### src/rtl/if_fetch_stage.sv
// Instruction-fetch stage: owns the PC, issues single-outstanding Avalon-MM
// reads to instruction memory and drives the IF/ID pipeline register.
// Optional feature: define IF_MISALIGN_CHECK_EN to add the sticky
// misalign_err output for redirects whose target is not word aligned.
module if_fetch_stage #(
   parameter logic [31:0] RESET_PC  = 32'h0000_0000,
   parameter logic [31:0] NOP_INSTR = 32'h0000_0013
) (
   input  logic        CLK,
   input  logic        RST,
   input  logic        EnPC,
   input  logic        en,
   input  logic [3:0]  clr,
   input  logic        br_taken,
   input  logic [31:0] br_target,
   output logic [31:0] avm_address,
   output logic        avm_read,
   input  logic [31:0] avm_readdata,
   input  logic        avm_waitrequest,
   input  logic        avm_readdatavalid,
   output logic [31:0] Instr,
   output logic [31:0] PC_ID,
   output logic [31:0] PC4_ID,
   output logic        valid_ID,
`ifdef IF_MISALIGN_CHECK_EN
   output logic        misalign_err,
`endif
   output logic        fetch_busy
);

   typedef enum logic [1:0] {StIdle, StReq, StWait, StHold} state_e;

   state_e      state_q, state_d, req_state;
   logic [31:0] pc_q, pc_d;
   logic [31:0] addr_q, addr_d;
   logic [31:0] hold_q, hold_d;
   logic [31:0] instr_q, instr_d;
   logic [31:0] pc_id_q, pc_id_d;
   logic [31:0] pc4_id_q, pc4_id_d;
   logic        valid_id_q, valid_id_d;
   logic        discard_q, discard_d;

   logic        redir, bad_tgt, halt, flush;
   logic        word_arrive, avail, consume;
   logic [31:0] tgt, word, pc_plus4;
   logic        unused_bits;

`ifdef IF_MISALIGN_CHECK_EN
   logic misalign_q, misalign_d;
   assign misalign_err = misalign_q;
`endif

   assign unused_bits = ^{clr[2:0], br_target[1:0]};

   // Redirect qualification and word availability
   always_comb begin
      tgt      = {br_target[31:2], 2'b00};
      pc_plus4 = pc_q + 32'd4;
      flush    = clr[3];
`ifdef IF_MISALIGN_CHECK_EN
      // Once misaligned, further redirects are ignored and fetching stops.
      redir      = br_taken & ~misalign_q;
      bad_tgt    = redir & (br_target[1:0] != 2'b00);
      misalign_d = misalign_q | bad_tgt;
      halt       = misalign_d;
`else
      redir   = br_taken;
      bad_tgt = 1'b0;
      halt    = 1'b0;
`endif
      req_state   = halt ? StIdle : StReq;
      word_arrive = (state_q == StWait) & avm_readdatavalid & ~discard_q;
      word        = (state_q == StHold) ? hold_q : avm_readdata;
      // A redirect in the same cycle throws the available word away.
      avail       = (word_arrive | (state_q == StHold)) & ~redir;
      consume     = avail & en & EnPC & ~flush;
   end

   // Fetch FSM next state, PC, request address and held word
   always_comb begin
      state_d   = state_q;
      pc_d      = pc_q;
      addr_d    = addr_q;
      hold_d    = hold_q;
      discard_d = discard_q;

      if (redir && !bad_tgt) pc_d = tgt;

      case (state_q)
         StIdle: state_d = req_state;
         StReq: begin
            // The request itself stays stable; only its data is marked stale.
            if (redir) discard_d = 1'b1;
            if (!avm_waitrequest) state_d = StWait;
         end
         StWait: begin
            if (avm_readdatavalid) begin
               discard_d = 1'b0;
               if (discard_q || redir) begin
                  state_d = req_state;
               end else if (consume) begin
                  state_d = req_state;
                  pc_d    = pc_plus4;
               end else begin
                  state_d = StHold;
                  hold_d  = avm_readdata;
               end
            end else if (redir) begin
               discard_d = 1'b1;
            end
         end
         StHold: begin
            if (redir) begin
               state_d = req_state;
            end else if (consume) begin
               state_d = req_state;
               pc_d    = pc_plus4;
            end
         end
         default: state_d = StIdle;
      endcase

      // Latch the address only when a new request starts.
      if ((state_d == StReq) && (state_q != StReq)) addr_d = pc_d;
   end

   // IF/ID register next state: flush, then consume, then bubble, else hold
   always_comb begin
      instr_d    = instr_q;
      pc_id_d    = pc_id_q;
      pc4_id_d   = pc4_id_q;
      valid_id_d = valid_id_q;
      if (flush) begin
         instr_d    = NOP_INSTR;
         valid_id_d = 1'b0;
      end else if (consume) begin
         instr_d    = word;
         pc_id_d    = pc_q;
         pc4_id_d   = pc_plus4;
         valid_id_d = 1'b1;
      end else if (en && !avail) begin
         instr_d    = NOP_INSTR;
         valid_id_d = 1'b0;
      end
   end

   // State registers with synchronous reset
   always_ff @(posedge CLK) begin
      if (RST) begin
         state_q    <= StIdle;
         pc_q       <= RESET_PC;
         addr_q     <= RESET_PC;
         hold_q     <= 32'h0;
         discard_q  <= 1'b0;
         instr_q    <= NOP_INSTR;
         pc_id_q    <= 32'h0;
         pc4_id_q   <= 32'h0;
         valid_id_q <= 1'b0;
`ifdef IF_MISALIGN_CHECK_EN
         misalign_q <= 1'b0;
`endif
      end else begin
         state_q    <= state_d;
         pc_q       <= pc_d;
         addr_q     <= addr_d;
         hold_q     <= hold_d;
         discard_q  <= discard_d;
         instr_q    <= instr_d;
         pc_id_q    <= pc_id_d;
         pc4_id_q   <= pc4_id_d;
         valid_id_q <= valid_id_d;
`ifdef IF_MISALIGN_CHECK_EN
         misalign_q <= misalign_d;
`endif
      end
   end

   // Outputs
   always_comb begin
      avm_read    = (state_q == StReq);
      avm_address = addr_q;
      Instr       = instr_q;
      PC_ID       = pc_id_q;
      PC4_ID      = pc4_id_q;
      valid_ID    = valid_id_q;
      fetch_busy  = ~((state_q == StHold) | word_arrive);
   end

endmodule

### config.mk
export PLATFORM = ihp-sg13g2
export DESIGN_NAME = if_fetch_stage
export DESIGN_NICKNAME = d
export VERILOG_FILES = /design/src/rtl/if_fetch_stage.sv
export SDC_FILE = /design/constraint.sdc
export NUM_CORES = 1
export LEC_CHECK = 0
export BUFFER_PORTS_ARGS = -buffer_cell sg13g2_buf_4
export CAP_MARGIN = 5
export CORE_UTILIZATION = 35
export CTS_BUF_LIST = sg13g2_buf_8
export DETAILED_ROUTE_END_ITERATION = 7
export MAX_ROUTING_LAYER = Metal4
export PLACE_DENSITY_LB_ADDON = 0.25
export SETUP_SLACK_MARGIN = 0.02
export SLEW_MARGIN = 0
export SYNTH_ARGS = -nofsm -noshare
export SYNTH_HDL_FRONTEND = slang
export SYNTH_SLANG_ARGS = --single-unit
### constraint.sdc
create_clock -name CLK -period 2.2 [get_ports CLK]
set_input_delay 0.33 -clock CLK [delete_from_list [all_inputs] [get_ports CLK]]
set_output_delay 0.33 -clock CLK [all_outputs]
set_load 0.05 [all_outputs]
-- Yosys cells after proc, flatten, opt, wreduce, memory -nomap -nowiden
Cells that the tools add are included.
- register bits after elaboration: 196
- input bits: 75
- word-level logic and storage cells: 59
- output and inout port bits: 131
- bitwise logic cells: 13
- equal/unequal tests: 5
- reduce and logical (&&, ||, !) cells: 10
- muxes and demuxes: 21
- add/sub/neg operators: 1
- operators by type and width (cell ; count):
    $mux 32 ; 8
    $pmux 32 s2 ; 1
    $add 32x3->32 const B ; 1
    $mux 2 ; 6
    $pmux 2 s4 ; 1
    $and 1x1->1 ; 6
    $not 1->1 ; 6
    $eq 2x1->1 const B ; 2
    $eq 2x2->1 const B ; 2
    $mux 1 ; 4
    $reduce_and 4->1 ; 1
    $reduce_bool 2->1 ; 2
    $logic_and 1x1->1 ; 2
    $logic_not 2->1 ; 1
    $ne 2x1->1 const B ; 1
    $pmux 1 s2 ; 1
    $reduce_and 2->1 ; 1
    $reduce_or 2->1 ; 1
    $logic_not 1->1 ; 1
    $logic_or 1x1->1 ; 1
    $or 1x1->1 ; 1

-- Depth between registers and ports, before layout
- depth after elaboration: 14
- depth in mapped cells: 11
- gate-level depth less buffers: 6

-- Worst setup path before layout
Ideal clock, no wire load.
- path kind: input to register
- start point: input avm_readdatavalid
- end point: register pc_q[19]
- arrival time: 1.354 ns
- buffers on the path: 2
- setup time: 0.130 ns
- data required time: 2.070 ns
- cell stages on the path: 8
- setup slack: 0.716 ns
- cell sequence: nor2b_1 o21ai_1 buf_2 buf_1 nor4_1 xor2_1 nor2_1 nor3_1
- longest elaborated chain between the ends: 11
- elaborated cells on any way between the ends: 12
- those cells by class: 5 x mux; 7 x bitwise
- RTL lines (what ; line ; source):
    start, declared ; 20 ; input logic avm_readdatavalid,
    $and 1x1->1 (2 in a row) ; 72 ; word_arrive = (state_q == StWait) & avm_readdatavalid & ~discard_q;
    $or 1x1->1 ; 75 ; avail = (word_arrive | (state_q == StHold)) & ~redir;
    $and 1x1->1 ; 75 ;
    $and 1x1->1 (3 in a row) ; 76 ; consume = avail & en & EnPC & ~flush;
    $mux 32 ; 101, 115 ;
    $mux 32 ; 99 ; if (discard_q || redir) begin
    $mux 32 ; 97 ; if (avm_readdatavalid) begin
    $pmux 32 s2 * ; 89 ; case (state_q)
    end signal, assigned ; 164 ; pc_q <= pc_d;
    end, declared ; 34 ; logic [31:0] pc_q, pc_d;
Every way passes the cells marked *; elsewhere a longest branch is shown, timed or not.
A chain may end at the register's enable or synchronous reset.

-- Final worst setup path
- start point: register pc_q[3]
- end point: register pc4_id_q[26], in the netlist PC4_ID[26]
- longest elaborated chain between the ends: 1
- RTL lines (what ; line ; source):
    $add 32x3->32 ; 58 ; pc_plus4 = pc_q + 32'd4;
    end signal, assigned ; 170 ; pc4_id_q <= pc4_id_d;
    end, declared ; 39 ; logic [31:0] pc4_id_q, pc4_id_d;
No other way between the ends.

==> flow_metrics.env <==
export IMPL_clk_path_buf_depth=3
export IMPL_cp_required_ps=2380
export IMPL_seqCellArea_sq_um=9500
export IMPL_cts_sinks=194
export IMPL_grt_max_degree=17
export IMPL_finalSetupTns_ps=0
export IMPL_drtIter0Drc=367
export IMPL_arrival_ps=1940
export IMPL_synth_seq_cells=194
export IMPL_avgSynthCellArea_sq_um=16.4
export IMPL_grtUsageTotal_pct=11.3
export IMPL_reg2reg_from="pc_q[3]"
export IMPL_die_y_um=261
export IMPL_cts_tree="done"
export IMPL_syn_area_sq_um=17800
export IMPL_route_detailed_drc=0
export IMPL_slew_headroom_pct=83.6
export IMPL_r2r_slack_ps=450
export IMPL_power_density_nw_per_um2=356
export IMPL_dp_slack_ps=296
export IMPL_netSwitchingFraction_pct=17.9
export IMPL_setup_violations=0
export IMPL_r2r_end="PC4_ID[26]"
export IMPL_ir_drop_mv=9.89
export IMPL_skew_ps=8.08
export IMPL_yosys_warnings=1
export IMPL_via_count=8364
export IMPL_worstSetupStartpoint="pc_q[3]"
export IMPL_vias_per_cell=5.46
export IMPL_whs_ps=200
export IMPL_period_share_pct=79.7
export IMPL_maxCapViolations=0
export IMPL_cts_reportedPaths_clkPinSlew_ps=30
export IMPL_area_delta_synth_final_pct=30.3
export IMPL_fmax_mhz=570
export IMPL_drt_total_wl_mm=41.7
export IMPL_num_antenna_cells=0
export IMPL_end_kind="flip-flop"
export IMPL_tightest_slew_ps=412
export IMPL_ys_types=32
export IMPL_dr_pass1_iters=5
export IMPL_post_cts_setup_buffers=0
export IMPL_status="complete, but fails checks"
export IMPL_pwr_share_clk_pct=32.1
export IMPL_drive_above_1_share_pct=17.9
export IMPL_fp_row_count=59
export IMPL_min_path_type="input pin to flip-flop"
export IMPL_finalHoldViolations=0
export IMPL_ff2ff_path_depth=8
export IMPL_finalMaxSlewViolations=0
export IMPL_die_width_um=261
export IMPL_period_minus_slack_ps=1750
export IMPL_grt_antenna_before_repair=0
export IMPL_nets=1608
export IMPL_path_max_fanout=8
export IMPL_io_pins=206
export IMPL_violations="max-fanout violations"
export IMPL_cp_start_kind="flip-flop"
export IMPL_power_share_sequential_pct=60.1
export IMPL_grt_pass1_vias=9129
export IMPL_drv_fanout=1
export IMPL_clkLatencyLatePin_ps=310
export IMPL_syn_inst=1084
export IMPL_drt_wirelength_per_cell_um=27.2
export IMPL_root_buffer="buf_8"
export IMPL_place_hpwl_mm=33.6
export IMPL_io_buffers=200
export IMPL_p_int_w=0.00677
export IMPL_rsz0062_at_grt="no"
export IMPL_ys_flop_type="dfrbpq_1"
export IMPL_initial_core_util_pct=35.5
export IMPL_layout_setup_ws_ps=446
export IMPL_power_switching_w=0.00148
export IMPL_multi_input_comb_area_sq_um=7110
export IMPL_grt_pass1_wl_mm=63.8
export IMPL_cts_made_buffers=49
export IMPL_antenna_left=0
export IMPL_htreeDepth=5
export IMPL_p_comb_share_pct=7.8
export IMPL_ys_seq_area_share_pct=53.4
export IMPL_hold_end="hold_q[4]"
export IMPL_grt_overflow_total=0
export IMPL_core_sq_um=50200
export IMPL_crit_type="flip-flop to flip-flop"
export IMPL_cts_resized=0
export IMPL_num_fill_cells=3049
export IMPL_whs_path_depth=3
export IMPL_gp_congestion=0.655
export IMPL_die_area_sq_um=67900
export IMPL_min_from="avm_readdata[4]"
export IMPL_p_leak_nw=1810
export IMPL_n_tap_cell=0
export IMPL_cts_hold_buf=0
-- layer usage --
metal,share of wire [%],track usage (%),routed length (um)
Metal3,49,14.3,20400
Metal2,50,18.8,20800
Metal5,0,-,0
Metal4,1.2,0,519
-- per-stage QoR --
step / total power (W) / cell area [sq um] / std cells / util, %
after floorplan: 0.00538 / 19200 / 1277 / -
after global placement: 0.00564 / 22000 / 1482 / 43.9
after detailed placement: 0.00564 / 22000 / 1482 / 43.9
after CTS: 0.00831 / 23200 / 1533 / 46.2
after global routing: 0.00854 / 23200 / 1533 / 46.2
final: 0.00826 / 23200 / 1533 / 46.2
-- sequential cells by signal (all words and copies together), names as in the netlist --
name,cells
Instr,32
PC_ID,32
avm_address,32
hold_q,32
pc_q,32
PC4_ID,30
state_q,2
discard_q,1
valid_ID,1
-- cell usage in the layout, fill, tap and decap left out, types with 14 or more instances in the layout --
cell type,count
buf_4,202
dfrbpq_1,194
tiehi,194
nand2_1,163
nor2_1,115
a21oi_1,107
buf_1,106
nor3_1,63
buf_8,50
o21ai_1,49
inv_1,35
a22oi_1,33
mux2_1,32
xnor2_1,26
nand3_1,24
xor2_1,18
nor4_1,16
and2_1,15
nor2b_1,14
-- critical path, cell delays in order, from the launching register on --
cell	delay [ps]
dfrbpq_1	260
nand4_1	250
or4_1	360
or2_1	230
buf_2	170
buf_1	100
nor2_1	80
xnor2_1	110
a21oi_1	70
-- cell families (layout without fill, tap and decap cells) --
kind of cell / count (synthesis) / count (layout) / synth area share [%]
simple gates: 472 / 472 / 22.8
flops: 194 / 194 / 53.4
xor+xnor: 44 / 44 / 3.59
mux: 32 / 32 / 3.26
buf+inv: 148 / 404 / 6.66
other cells: 1 / 194 / 0.0408
compound gates: 193 / 193 / 10.3
-- synthesized netlist by cell type, types with 3 or more instances --
master / count / share of area [%]
buf_8: 5 / 0.66
o21ai_1: 49 / 2.5
or4_1: 3 / 0.24
mux2_1: 32 / 3.3
nor3_1: 63 / 3.2
inv_1: 33 / 1.0
nand2b_1: 8 / 0.41
xnor2_1: 26 / 2.1
nor4_1: 16 / 0.98
or3_1: 3 / 0.21
nand4_1: 10 / 0.61
and4_1: 8 / 0.65
and3_1: 7 / 0.50
buf_1: 85 / 3.5
dfrbpq_1: 194 / 53
nand2_1: 163 / 6.6
a22oi_1: 33 / 2.0
nor2_1: 115 / 4.7
buf_2: 17 / 0.87
a21oi_1: 107 / 5.5
nand3_1: 24 / 1.2
nor2b_1: 14 / 0.71
or2_1: 11 / 0.56
and2_1: 15 / 0.76
nor4_2: 10 / 1.2
xor2_1: 18 / 1.5
buf_4: 8 / 0.65
-- area by class of cell --
| class | instances | share of cell area [%] |
|---|---|---|
| tie | 194 | 6.07 |
| multi-input combinational | 741 | 30.6 |
| sequential | 194 | 41.0 |
| inverter | 33 | 0.775 |
| clock buffer | 49 | 4.98 |
| clock inverter | 2 | 0.0469 |
| timing repair buffer | 320 | 16.5 |
-- power groups by stage --
stage	sequential (W)	combinational, W	clock [W]
after global placement	0.00500	0.000640	0
final	0.00496	0.000643	0.00265
after detailed placement	0.00500	0.000642	0
after floorplan	0.00505	0.000328	0
after global routing	0.00496	0.000707	0.00287
after CTS	0.00496	0.000646	0.00271
-- worst max path at each step --
stage	to
final	PC4_ID[26]
after global routing	avm_address[26]
after CTS	avm_address[16]
after detailed placement	Instr[23]
after global placement	Instr[19]
after floorplan	pc_q[19]
Note: power is estimated with default switching activity, not from simulation.
